==> src/rtl/dmem_pkg.sv <==
`default_nettype none
// +-----------------------------------------------------------------+
// | dmem_pkg: shared types and constants for the data-RAM arbiter   |
// | Revision: 1.0                                                   |
// +-----------------------------------------------------------------+
package dmem_pkg;

  localparam int   WORD_W    = 32;
  localparam logic OWNER_CPU = 1'b0;
  localparam logic OWNER_DBG = 1'b1;

  typedef enum logic [1:0] {
    ST_NORMAL    = 2'd0,
    ST_LOCK_PEND = 2'd1,
    ST_LOCKED    = 2'd2
  } dmem_state_e;

endpackage
`default_nettype wire

==> src/rtl/dmem_prio_sel.sv <==
`default_nettype none
// +-----------------------------------------------------------------+
// | dmem_prio_sel: combinational CPU/debug winner select            |
// | Revision: 1.0                                                   |
// +-----------------------------------------------------------------+
module dmem_prio_sel
  import dmem_pkg::*;
#(
  parameter int CNT_W      = 3,
  parameter int STARVE_MAX = 4
) (
  input  logic             cpu_req,
  input  logic             dbg_req,
  input  dmem_state_e      state,
  input  logic [CNT_W-1:0] starve_cnt,
  output logic             cpu_win,
  output logic             dbg_win
);

  always_comb begin
    cpu_win = 1'b0;
    dbg_win = 1'b0;
    case (state)
      ST_NORMAL: begin
        // CPU has priority until it has won STARVE_MAX contested cycles in a row
        if (cpu_req && dbg_req && (starve_cnt == CNT_W'(STARVE_MAX))) begin
          dbg_win = 1'b1;
        end else if (cpu_req) begin
          cpu_win = 1'b1;
        end else begin
          dbg_win = dbg_req;
        end
      end
      ST_LOCKED: dbg_win = dbg_req;
      default: begin
        cpu_win = 1'b0;
        dbg_win = 1'b0;
      end
    endcase
  end

endmodule
`default_nettype wire

==> src/rtl/dmem_arbiter.sv <==
`default_nettype none
// +-----------------------------------------------------------------+
// | dmem_arbiter: shares the data RAM between CPU and debug ports   |
// | Revision: 1.0                                                   |
// +-----------------------------------------------------------------+
module dmem_arbiter
  import dmem_pkg::*;
#(
  parameter int DEPTH_LOG2 = 8,
  parameter int STARVE_MAX = 4
) (
  input  logic                  clk,
  input  logic                  reset,
  input  logic                  cpu_req,
  input  logic                  cpu_we,
  input  logic [3:0]            cpu_be,
  input  logic [WORD_W-1:0]     cpu_addr,
  input  logic [WORD_W-1:0]     cpu_wdata,
  output logic                  cpu_gnt,
  output logic                  cpu_stall,
  output logic                  cpu_rvalid,
  output logic [WORD_W-1:0]     cpu_rdata,
  output logic                  cpu_err,
  input  logic                  dbg_req,
  input  logic                  dbg_we,
  input  logic [WORD_W-1:0]     dbg_addr,
  input  logic [WORD_W-1:0]     dbg_wdata,
  input  logic                  dbg_lock,
  output logic                  dbg_gnt,
  output logic                  dbg_rvalid,
  output logic [WORD_W-1:0]     dbg_rdata,
  output logic                  dbg_err,
  output logic                  dbg_locked,
  output logic                  mem_en,
  output logic                  mem_we,
  output logic [3:0]            mem_be,
  output logic [DEPTH_LOG2-1:0] mem_addr,
  output logic [WORD_W-1:0]     mem_wdata,
  input  logic [WORD_W-1:0]     mem_rdata
);

  localparam int CNT_W = $clog2(STARVE_MAX + 1);

  dmem_state_e      r_state, w_state_nxt;
  logic [CNT_W-1:0] r_starve_cnt, w_starve_nxt;
  logic             r_rd_pend, r_rd_owner, r_rd_err;
  logic             w_cpu_win, w_dbg_win, w_cpu_gnt, w_dbg_gnt;
  logic             w_cpu_oor, w_dbg_oor, w_win_oor, w_win_we;
  logic             w_unused_addr_lsbs;

  dmem_prio_sel #(
    .CNT_W      (CNT_W),
    .STARVE_MAX (STARVE_MAX)
  ) u_prio_sel (
    .cpu_req    (cpu_req),
    .dbg_req    (dbg_req),
    .state      (r_state),
    .starve_cnt (r_starve_cnt),
    .cpu_win    (w_cpu_win),
    .dbg_win    (w_dbg_win)
  );

  // No grants are issued while reset is held
  assign w_cpu_gnt = w_cpu_win & reset;
  assign w_dbg_gnt = w_dbg_win & reset;

  assign w_cpu_oor = |cpu_addr[WORD_W-1:DEPTH_LOG2+2];
  assign w_dbg_oor = |dbg_addr[WORD_W-1:DEPTH_LOG2+2];
  assign w_win_oor = w_dbg_gnt ? w_dbg_oor : w_cpu_oor;
  assign w_win_we  = w_dbg_gnt ? dbg_we : cpu_we;
  assign w_unused_addr_lsbs = ^{cpu_addr[1:0], dbg_addr[1:0]};

  assign mem_en    = (w_cpu_gnt | w_dbg_gnt) & ~w_win_oor;
  assign mem_we    = mem_en & w_win_we;
  assign mem_be    = w_dbg_gnt ? 4'hF : cpu_be;
  assign mem_addr  = w_dbg_gnt ? dbg_addr[DEPTH_LOG2+1:2] : cpu_addr[DEPTH_LOG2+1:2];
  assign mem_wdata = w_dbg_gnt ? dbg_wdata : cpu_wdata;

  assign cpu_gnt    = w_cpu_gnt;
  assign cpu_stall  = cpu_req & ~w_cpu_gnt;
  assign cpu_rvalid = r_rd_pend & (r_rd_owner == OWNER_CPU);
  assign cpu_rdata  = (cpu_rvalid & ~r_rd_err) ? mem_rdata : '0;
  assign cpu_err    = (cpu_rvalid & r_rd_err) | (w_cpu_gnt & cpu_we & w_cpu_oor);

  assign dbg_gnt    = w_dbg_gnt;
  assign dbg_rvalid = r_rd_pend & (r_rd_owner == OWNER_DBG);
  assign dbg_rdata  = (dbg_rvalid & ~r_rd_err) ? mem_rdata : '0;
  assign dbg_err    = (dbg_rvalid & r_rd_err) | (w_dbg_gnt & dbg_we & w_dbg_oor);
  assign dbg_locked = (r_state == ST_LOCKED);

  always_comb begin
    w_state_nxt  = r_state;
    w_starve_nxt = '0;
    case (r_state)
      ST_NORMAL: begin
        if (dbg_lock) w_state_nxt = ST_LOCK_PEND;
        if (cpu_req && dbg_req && !w_dbg_win) w_starve_nxt = r_starve_cnt + CNT_W'(1);
      end
      ST_LOCK_PEND: begin
        // Let an outstanding CPU load drain before debug takes the RAM
        if (!dbg_lock)        w_state_nxt = ST_NORMAL;
        else if (!cpu_rvalid) w_state_nxt = ST_LOCKED;
      end
      ST_LOCKED: begin
        if (!dbg_lock) w_state_nxt = ST_NORMAL;
      end
      default: w_state_nxt = ST_NORMAL;
    endcase
  end

  always_ff @(posedge clk) begin
    if (!reset) begin
      r_state      <= ST_NORMAL;
      r_starve_cnt <= '0;
      r_rd_pend    <= 1'b0;
      r_rd_owner   <= OWNER_CPU;
      r_rd_err     <= 1'b0;
    end else begin
      r_state      <= w_state_nxt;
      r_starve_cnt <= w_starve_nxt;
      r_rd_pend    <= (w_cpu_gnt & ~cpu_we) | (w_dbg_gnt & ~dbg_we);
      r_rd_owner   <= w_dbg_gnt ? OWNER_DBG : OWNER_CPU;
      r_rd_err     <= w_win_oor;
    end
  end

endmodule
`default_nettype wire
==> config.mk <==
export PLATFORM = ihp-sg13g2
export DESIGN_NAME = dmem_arbiter
export DESIGN_NICKNAME = d
export VERILOG_FILES = /design/src/rtl/dmem_pkg.sv /design/src/rtl/dmem_prio_sel.sv /design/src/rtl/dmem_arbiter.sv
export SDC_FILE = /design/constraint.sdc
export NUM_CORES = 1
export LEC_CHECK = 0
export BUFFER_PORTS_ARGS = -buffer_cell sg13g2_buf_1
export CORE_AREA = 17 17 86 139
export CTS_CLUSTER_SIZE = 8
export DETAILED_ROUTE_END_ITERATION = 10
export DIE_AREA = 0 0 103 156
export GPL_TIMING_DRIVEN = 0
export PLACE_DENSITY_LB_ADDON = 0.08
export SYNTH_ARGS = -nofsm -noshare
export SYNTH_HDL_FRONTEND = slang
export SYNTH_HIERARCHICAL = 1
export SYNTH_SLANG_ARGS = --single-unit
==> constraint.sdc <==
create_clock -name clk -period 1.7 [get_ports clk]
set_input_delay 0.17 -clock clk [delete_from_list [all_inputs] [get_ports clk]]
set_output_delay 0.17 -clock clk [all_outputs]
set_load 0.02 [all_outputs]
==> out/results.tsv, run 1 <==
metric	value	unit
Starting DRT DRC Count	77	
worst hold slack	0.183	ns
Max-Slew Margin vs Limit	0.916	
final hold vios	0	
pins over their fanout limit	0	
fmax	622	MHz
layout cell share with drive strength beyond 1	0.0703	
Hold Crit Class	input pin to flop	
IO Pins	289	
commonest non-fill, non-tap cells in the layout	buf_1, and2_1, mux2_1	
total number of vias	2311	
Area Growth Syn to Fin	90.8	%
first-pass GRT wire length	18.6	mm
routability cong.	0.655	
n_diodes	0	
post-route insts no fill	498	
Leak Pwr	223	nW
clk buf depth	2	
Worst Path Arrival	1.44	ns
Slew @ Worst Pin	0.210	ns
GR Overflow Total	0	
GR Util All Layers	0.110	
Yosys reg bits	8	
status	finished, final reports clean	
die area	16100	um^2
largest net degree at the start of global routing	9	
Syn Area/Cell	13.2	um^2
WL final	13.0	mm
Avg WL per Cell	26.1	um
Reg power frac	0.378	
Worst-path clk slew	0.03	ns
Syn. warnings	4	
Setup TNS	0	ns
number of buffers inserted by hold repair at cts	0	
Mapped Area	2530	um^2
initial core utilization	0.314	
final setup fails	0	
pwr dens	147	nW/um^2
root buffer cell	buf_4	
vias per inst	4.64	
cells after synthesis	192	
most common cell after layout, fill and taps aside	buf_1	
# fillers	479	
WS Path Type	flop to output pin	
DRC	0	
Internal	0.000490	W
HPWL Detailed	12.3	mm
# Max-Cap Violations	0	
Final Util	0.600	
Peak VDD IR	0.991	mV
Sink Count	8	
Layout Nets	671	
synth unique cells	28	
Well Taps	0	
Die Wd	103	um
switching share of power	0.308	
Placed Instances	494	
drt pass-1 iters	4	
CP Launch Type	flop	
Cell Rows	31	
minimum clock period after layout	1.61	ns
initial antenna violation count	0	
Pins Over Slew Limit	0	
CP Capture Type	output pin	
Seq/Total Area, Yosys	0.155	
maximum level of the CTS H-tree	1	
DRT antenna net count	0	
vias in the first global route	2390	
Tcrit/Tclk final	0.945	
Crit path required time	1.53	ns
die height	156	um
TritonCTS buffer count	3	
Crit Path Max Fanout	8	
R2R setup slack	0.71	ns
RSZ-0062 raised after global routing	false	
clock latency on the worst-skew pair	0.16	ns
top post-synthesis cells by area	mux2_1, and2_1, dfrbpq_1	
Clk pwr share	0.144	
CTS tree	built	
worst-case clock skew	0.00210	ns
Switching Power	0.000218	W
IO Port Bufs	284	
cell accounting for the most synthesized area	mux2_1	
Synth top area share	0.287	
Core Box Area	8040	um^2
Combinational Power Share	0.478	
## worst paths after layout
check             startpoint               to  cells after the start
max          r_starve_cnt[2]    mem_wdata[10]                     10
min                 dbg_lock       r_state[1]                      3
min reg2reg       r_state[1]       r_state[0]                      1
max reg2reg       r_state[1]  r_starve_cnt[0]                      6
## synthesized netlist by cell type
| cell | instances |
|---|---|
| nand3_1 | 1 |
| nand2_2 | 1 |
| dfrbpq_1 | 8 |
| a21o_1 | 2 |
| xor2_1 | 1 |
| nand4_1 | 3 |
| buf_1 | 6 |
| nor3_1 | 1 |
| mux2_1 | 40 |
| inv_1 | 4 |
| tiehi | 1 |
| nor2_1 | 8 |
| buf_2 | 4 |
| nor3_2 | 1 |
| nand2b_1 | 8 |
| nor2b_1 | 1 |
| o21ai_1 | 5 |
| nand2_1 | 7 |
| or2_1 | 1 |
| a21oi_1 | 1 |
| nor4_2 | 8 |
| inv_2 | 1 |
| xnor2_1 | 1 |
| nor4_1 | 4 |
| nor2b_2 | 3 |
| or4_1 | 1 |
| and2_1 | 69 |
| a22oi_1 | 1 |
## kinds of logic after synthesis
| family | Yosys count | share of synthesized area |
|---|---|---|
| buf+inv | 15 | 0.0431 |
| compound gates | 9 | 0.0359 |
| mux | 40 | 0.287 |
| flops | 8 | 0.155 |
| xor+xnor | 2 | 0.0115 |
| other cells | 1 | 0.00287 |
| simple gates | 117 | 0.464 |
## critical path, stage by stage, from the launching register on
cell,delay [ns]
dfrbpq_1,0.19
nor2b_2,0.12
a22oi_1,0.08
nor2_1,0.10
nand2_2,0.08
inv_2,0.06
buf_4,0.12
buf_2,0.10
buf_4,0.13
mux2_1,0.16
buf_1,0.13
## power groups by stage
| stage | Sequential [W] | Combinational, W | Clock [W] |
|---|---|---|---|
| 6_report | 0.000268 | 0.000339 | 0.000102 |
| 5_1_grt | 0.000269 | 0.000370 | 0.000114 |
| 4_1_cts | 0.000268 | 0.000335 | 0.000104 |
| 3_5_place_dp | 0.000270 | 0.000332 | 0 |
| 3_3_place_gp | 0.000270 | 0.000325 | 0 |
| 2_1_floorplan | 0.000269 | 0.000164 | 0 |
## layer usage
| metal | vias up | track usage | wire length, um |
|---|---|---|---|
| Metal5 | - | 0 | 0 |
| Metal3 | 32 | 0.178 | 6240 |
| Metal2 | 1018 | 0.272 | 6600 |
| Metal4 | 0 | 0 | 139 |
| Metal1 | 1261 | - | - |
## per-stage QoR
step | total power (W) | setup WS, ns | instance area [um^2]
after floorplan | 0.000433 | 0.458 | 2580
after global placement | 0.000595 | 0.194 | 4640
after detailed placement | 0.000603 | -0.112 | 4720
after CTS | 0.000707 | 0.0232 | 4780
after global routing | 0.000753 | 0.0107 | 4820
final | 0.000709 | 0.0927 | 4820
## flip-flops by register name, summed over array words and instances, names as in the netlist
signal / flops
r_rd_owner: 1
r_rd_pend: 1
r_rd_err: 1
r_starve_cnt: 3
r_state: 2
## final cells by class
type | instances | area (um^2) | share of cell area
repair buffers | 296 | 2200 | 0.456
multi-input cells | 168 | 2020 | 0.419
flip-flops and latches | 8 | 394 | 0.0816
plain buffers | 10 | 79.8 | 0.0166
tie cells | 8 | 58.1 | 0.0120
clock buffers | 3 | 43.5 | 0.00903
inverters | 5 | 29.0 | 0.00602
## timing repair
action,4_1_cts,5_1_grt
pin swaps,1,0
setup buffers,1,0
setup endpoints to repair,32,31
gates resized for setup,5,14
Power figures use the tool's default switching activity.
==> run 2, diff against run 1 <==
--- a/config.mk
+++ b/config.mk
@@ -6,13 +6,12 @@
 export NUM_CORES = 1
 export LEC_CHECK = 0
 export BUFFER_PORTS_ARGS = -buffer_cell sg13g2_buf_1
-export CORE_AREA = 17 17 86 139
+export CORE_AREA = 17 17 86 140
 export CTS_CLUSTER_SIZE = 8
 export DETAILED_ROUTE_END_ITERATION = 10
-export DIE_AREA = 0 0 103 156
+export DIE_AREA = 0 0 103 157
 export GPL_TIMING_DRIVEN = 0
 export PLACE_DENSITY_LB_ADDON = 0.08
 export SYNTH_ARGS = -nofsm -noshare
 export SYNTH_HDL_FRONTEND = slang
-export SYNTH_HIERARCHICAL = 1
 export SYNTH_SLANG_ARGS = --single-unit
==> run 2 against run 1 <==
Net effect: register-to-register slack better by 0.06 ns; final cell count is 0.60% lower; non-clock buffer count stayed put; sequential cell count stayed put; utilization is 1.0 points lower; routed wire length is 0.84% higher; sequential power is 1% lower; synthesized cell count is 0.52% lower; worst setup slack better by 0.081 ns; worst hold slack worse by 0.020 ns; largest power group unchanged.
==> out/results.tsv, run 2 <==
metric	value	unit
status	finished, final reports clean	
routability cong.	0.657	
switching share of power	0.301	
top post-synthesis cells by area	mux2_1, and2_1, dfrbpq_1	
Crit Path Max Fanout	8	
most common cell after layout, fill and taps aside	buf_1	
Metal4 Track Usage GR	0.00556	
cell accounting for the most synthesized area	mux2_1	
Well Taps	0	
Reg power frac	0.378	
R2R Path End	r_rd_err	
most instantiated library cell after synthesis	and2_1	
GR Overflow Total	0	
layout cell share with drive strength beyond 1	0.0444	
root buffer cell	buf_4	
Tcrit/Tclk final	0.898	
largest net degree at the start of global routing	9	
DRT antenna net count	0	
Sink Count	8	
most used routing layer	Metal2	
WS Path Type	flop to output pin	
pwr dens	143	nW/um^2
Max-Slew Margin vs Limit	0.912	
die height	157	um
Yosys reg bits	8	
Starting DRT DRC Count	128	
worst hold endpoint	r_state[1]	
Worst-path clk slew	0.04	ns
Cell Rows	32	
Synth Flop Type	dfrbpq_1	
drt pass-1 iters	4	
HPWL Detailed	12.4	mm
final setup fails	0	
fmax	655	MHz
vias per inst	4.78	
Largest Register	r_starve_cnt	
Crit path required time	1.53	ns
IO Port Bufs	284	
Combinational Power Share	0.468	
CTS tree	built	
Peak VDD IR	1.72	mV
WHS Path Cells	3	
GR Util All Layers	0.106	
Reg2Reg Depth	7	
DRC	0	
die area	16200	um^2
Syn. warnings	1	
Syn Area/Cell	13.9	um^2
vias in the first global route	2460	
first-pass GRT wire length	18.4	mm
Clk pwr share	0.154	
Internal	0.000489	W
Area Growth Syn to Fin	84.2	%
synth unique cells	27	
Placed Instances	492	
pins over their fanout limit	0	
RSZ-0062 raised after global routing	false	
minimum clock period after layout	1.53	ns
min-delay src	dbg_lock	
n_diodes	0	
Switching Power	0.000211	W
IO Pins	289	
Pins Over Slew Limit	0	
Slew @ Worst Pin	0.221	ns
clk buf depth	2	
GR Util Metal2	0.255	
routing usage on Metal3	0.176	
Leak Pwr	242	nW
Setup TNS	0	ns
Layout Nets	668	
Seq/Total Area, Yosys	0.148	
TritonCTS buffer count	3	
Core Box Area	8300	um^2
initial core utilization	0.320	
# Max-Cap Violations	0	
Die Wd	103	um
commonest non-fill, non-tap cells in the layout	buf_1, and2_1, mux2_1	
worst r2r src	r_starve_cnt[1]	
maximum level of the CTS H-tree	1	
Synth top area share	0.273	
Pwr Total	0.000700	W
CP Launch Type	flop	
WL final	13.1	mm
Avg WL per Cell	26.4	um
Hold Crit Class	input pin to flop	
Mapped Area	2660	um^2
R2R setup slack	0.77	ns
final hold vios	0	
post-route insts no fill	495	
CP Capture Type	output pin	
clock latency on the worst-skew pair	0.16	ns
Worst Path Arrival	1.36	ns
max reg flops	3	
worst-case clock skew	0.00468	ns
cells after synthesis	191	
total number of vias	2367	
initial antenna violation count	0	
Post-CTS Setup Repair Bufs	0	
Largest regs	r_starve_cnt: 3 flops, r_state: 2 flops	
synth cell count leaders	and2_1, mux2_1, nand2_1, dfrbpq_1, nand2b_1	
## run 2: changes by cell type after synthesis, moves of 2 or more
cell,delta
buf_16,+4
and2_1,-3
nand2_1,+3
nand3_1,+3
nor2_1,-3
nor2b_2,-3
nor4_2,-3
a21o_1,-2
and3_1,+2
buf_1,-2
nor2b_1,+2
## run 2: power groups by stage
stage / sequential, W / clock (W) / combinational, W
after global routing: 0.000265 / 0.000119 / 0.000357
final: 0.000264 / 0.000108 / 0.000328
after CTS: 0.000265 / 0.000111 / 0.000328
after global placement: 0.000267 / 0 / 0.000321
after floorplan: 0.000266 / 0 / 0.000169
after detailed placement: 0.000267 / 0 / 0.000327
## run 2: critical path, cell delays in order (launching register included)
cell,delay [ns]
dfrbpq_1,0.20
nand2b_1,0.09
o21ai_1,0.09
nand3_1,0.12
buf_8,0.13
inv_16,0.04
buf_16,0.07
buf_2,0.13
mux2_1,0.19
buf_1,0.12
## run 2: area by class of cell
cell class	count	area (um^2)
buffer	12	261
tie	8	58.1
timing repair buffer	294	2140
multi-input combinational	164	1930
inverter	6	61.7
fill	496	3410
sequential	8	392
clock buffer	3	43.5
## run 2: cell families (layout without fill, tap and decap cells)
kind of cell,Yosys count,after routing,synth area share
simple gates,115,115,0.420
mux,40,40,0.273
buf+inv,18,315,0.122
flops,8,8,0.148
compound gates,7,7,0.0239
xor+xnor,2,2,0.0109
other cells,1,8,0.00273
## run 2: how the worst max path moves through the flow
stage	startpoint	endpoint	slack, ns	cells after the start
after floorplan	r_starve_cnt[1]	mem_wdata[23]	0.63	7
after global placement	reset	mem_wdata[21]	0.41	8
after detailed placement	reset	mem_wdata[16]	0.18	9
after CTS	r_starve_cnt[1]	mem_wdata[16]	0.06	9
after global routing	r_starve_cnt[1]	mem_wdata[21]	0.04	9
final	r_starve_cnt[1]	mem_wdata[20]	0.17	9
## run 2: layer usage
layer / wire length, um / share of wire / vias up
Metal4: 354 / 0.027 / 0
Metal5: 0 / 0 / -
Metal1: - / - / 1251
Metal3: 6180 / 0.47 / 44
Metal2: 6560 / 0.50 / 1072
## run 2: repair_timing
item                                   4_1_cts  5_1_grt
setup endpoints to repair                    0       31
gates resized for setup                      0        4
endpoints found under the hold margin        0        0
hold buffers                                 0        0
## run 2: per-stage QoR
stage	hold slack (ns)	cell area, um^2	util	setup slack, ns
after floorplan	0.251	2710	-	0.630
after global placement	0.304	4770	0.574	0.413
after detailed placement	0.307	4840	0.583	0.176
after CTS	0.163	4880	0.588	0.0626
after global routing	0.180	4890	0.589	0.0381
final	0.163	4890	0.589	0.173
==> run 3, diff against run 2 <==
--- a/config.mk
+++ b/config.mk
@@ -12,6 +12,7 @@
 export DIE_AREA = 0 0 103 157
 export GPL_TIMING_DRIVEN = 0
 export PLACE_DENSITY_LB_ADDON = 0.08
+export RECOVER_POWER = 50
 export SYNTH_ARGS = -nofsm -noshare
 export SYNTH_HDL_FRONTEND = slang
 export SYNTH_SLANG_ARGS = --single-unit
==> run 3 against run 2 <==
Net effect: final cell count unchanged; count of clock-buffer cells in the layout unchanged; clock skew unchanged; maximum frequency about the same; critical path depth unchanged; critical path type unchanged; critical endpoint unchanged; total power about the same; sequential share of layout area about the same; largest power group unchanged; register-to-register slack got worse by 0.02 ns; combinational power about the same.
==> out/results.tsv, run 3 (synthesized netlist as in run 2, its figures left out) <==
metric	value	unit
status	finished, final reports clean	
max reg flops	3	
Well Taps	0	
TritonCTS buffer count	3	
GR Util All Layers	0.106	
GR Overflow Total	0	
DRC	0	
root buffer cell	buf_4	
die area	16200	um^2
DRT antenna net count	0	
maximum level of the CTS H-tree	1	
minimum clock period after layout	1.53	ns
IO Port Bufs	284	
commonest non-fill, non-tap cells in the layout	buf_1, and2_1, mux2_1	
Post-DP Area	4840	um^2
Area Growth Syn to Fin	83.8	%
CTS tree	built	
CP Launch Type	flop	
initial antenna violation count	0	
final setup fails	0	
Cell Rows	32	
Starting DRT DRC Count	126	
# Max-Cap Violations	0	
vias per inst	4.74	
Max-Slew Margin vs Limit	0.923	
most common cell after layout, fill and taps aside	buf_1	
vias in the first global route	2460	
Die Wd	103	um
Worst Path Arrival	1.36	ns
Slew @ Worst Pin	0.194	ns
pins over their fanout limit	0	
Leak Pwr	241	nW
WL final	13.1	mm
drt pass-1 iters	4	
initial core utilization	0.320	
layout cell share with drive strength beyond 1	0.0364	
pwr dens	143	nW/um^2
Core Box Area	8300	um^2
Worst-path clk slew	0.04	ns
Largest Register	r_starve_cnt	
WS Path Type	flop to output pin	
Crit path required time	1.53	ns
final hold vios	0	
RSZ-0062 raised after global routing	false	
Avg WL per Cell	26.4	um
Pins Over Slew Limit	0	
largest net degree at the start of global routing	9	
Post-CTS Setup Repair Bufs	0	
Largest regs	r_starve_cnt: 3 flops, r_state: 2 flops	
Setup TNS	0	ns
die height	157	um
Peak VDD IR	1.48	mV
Crit Path Max Fanout	8	
Hold Crit Class	input pin to flop	
CP Capture Type	output pin	
Tcrit/Tclk final	0.897	
fmax	655	MHz
clock latency on the worst-skew pair	0.16	ns
HPWL Detailed	12.4	mm
Layout Nets	668	
worst-case clock skew	0.00468	ns
routability cong.	0.657	
Sink Count	8	
n_diodes	0	
first-pass GRT wire length	18.4	mm
fin area	4880	um^2
total number of vias	2348	
IO Pins	289	
clk buf depth	2	
-- run 3: changes by cell type in the layout (fill, tap and decap cells not counted) --
cell and delta:
nand2_2 -1, buf_1 +3, nand2_1 +1, buf_2 -3
-- run 3: what timing repair did --
item | 4_1_cts | 5_1_grt
endpoints found under the setup margin | 0 | 31
hold buffers | 0 | 0
resized for setup | 0 | 4
-- run 3: path summary, 6_finish.rpt --
check                       start  depth (start not counted)  slack (ns)             to
setup / recovery  r_starve_cnt[1]                          9        0.17  mem_wdata[20]
hold / removal           dbg_lock                          3        0.16     r_state[1]
setup reg to reg  r_starve_cnt[1]                          7        0.75       r_rd_err
hold reg to reg        r_state[1]                          1        0.31     r_state[0]
-- run 3: routing by layer --
layer / wire [um] / track usage / vias up
Metal2: 6490 / 0.255 / 1057
Metal5: 0 / 0 / -
Metal1: - / - / 1251
Metal3: 6170 / 0.176 / 40
Metal4: 422 / 0.00556 / 0
-- run 3: per-stage QoR --
step	hold slack (ns)	instances	util	setup slack [ns]	power, W
final	0.163	495	0.588	0.174	0.000700
after global routing	0.180	495	0.588	0.0392	0.000740
after CTS	0.163	495	0.588	0.0626	0.000704
after floorplan	0.251	198	-	0.630	0.000435
after detailed placement	0.307	492	0.583	0.176	0.000594
after global placement	0.304	482	0.574	0.413	0.000588
-- run 3: critical path, cell delays in order (launching register included) --
cell      delay [ns]
dfrbpq_1        0.20
nand2b_1        0.09
o21ai_1         0.09
nand3_1         0.12
buf_8           0.13
inv_16          0.04
buf_16          0.07
buf_2           0.13
mux2_1          0.19
buf_1           0.12
-- run 3: final cells by class --
cell class / instances / area (um^2)
fillers: 499 / 3420
repair buffers: 294 / 2140
multi-input cells: 164 / 1930
flip-flops and latches: 8 / 392
plain buffers: 12 / 256
inverters: 6 / 61.7
tie cells: 8 / 58.1
clock buffers: 3 / 43.5
-- run 3: power breakdown --
part           switching (W)  internal (W)
clock              0.0000434     0.0000645
combinational       0.000164      0.000163
sequential        0.00000305      0.000261
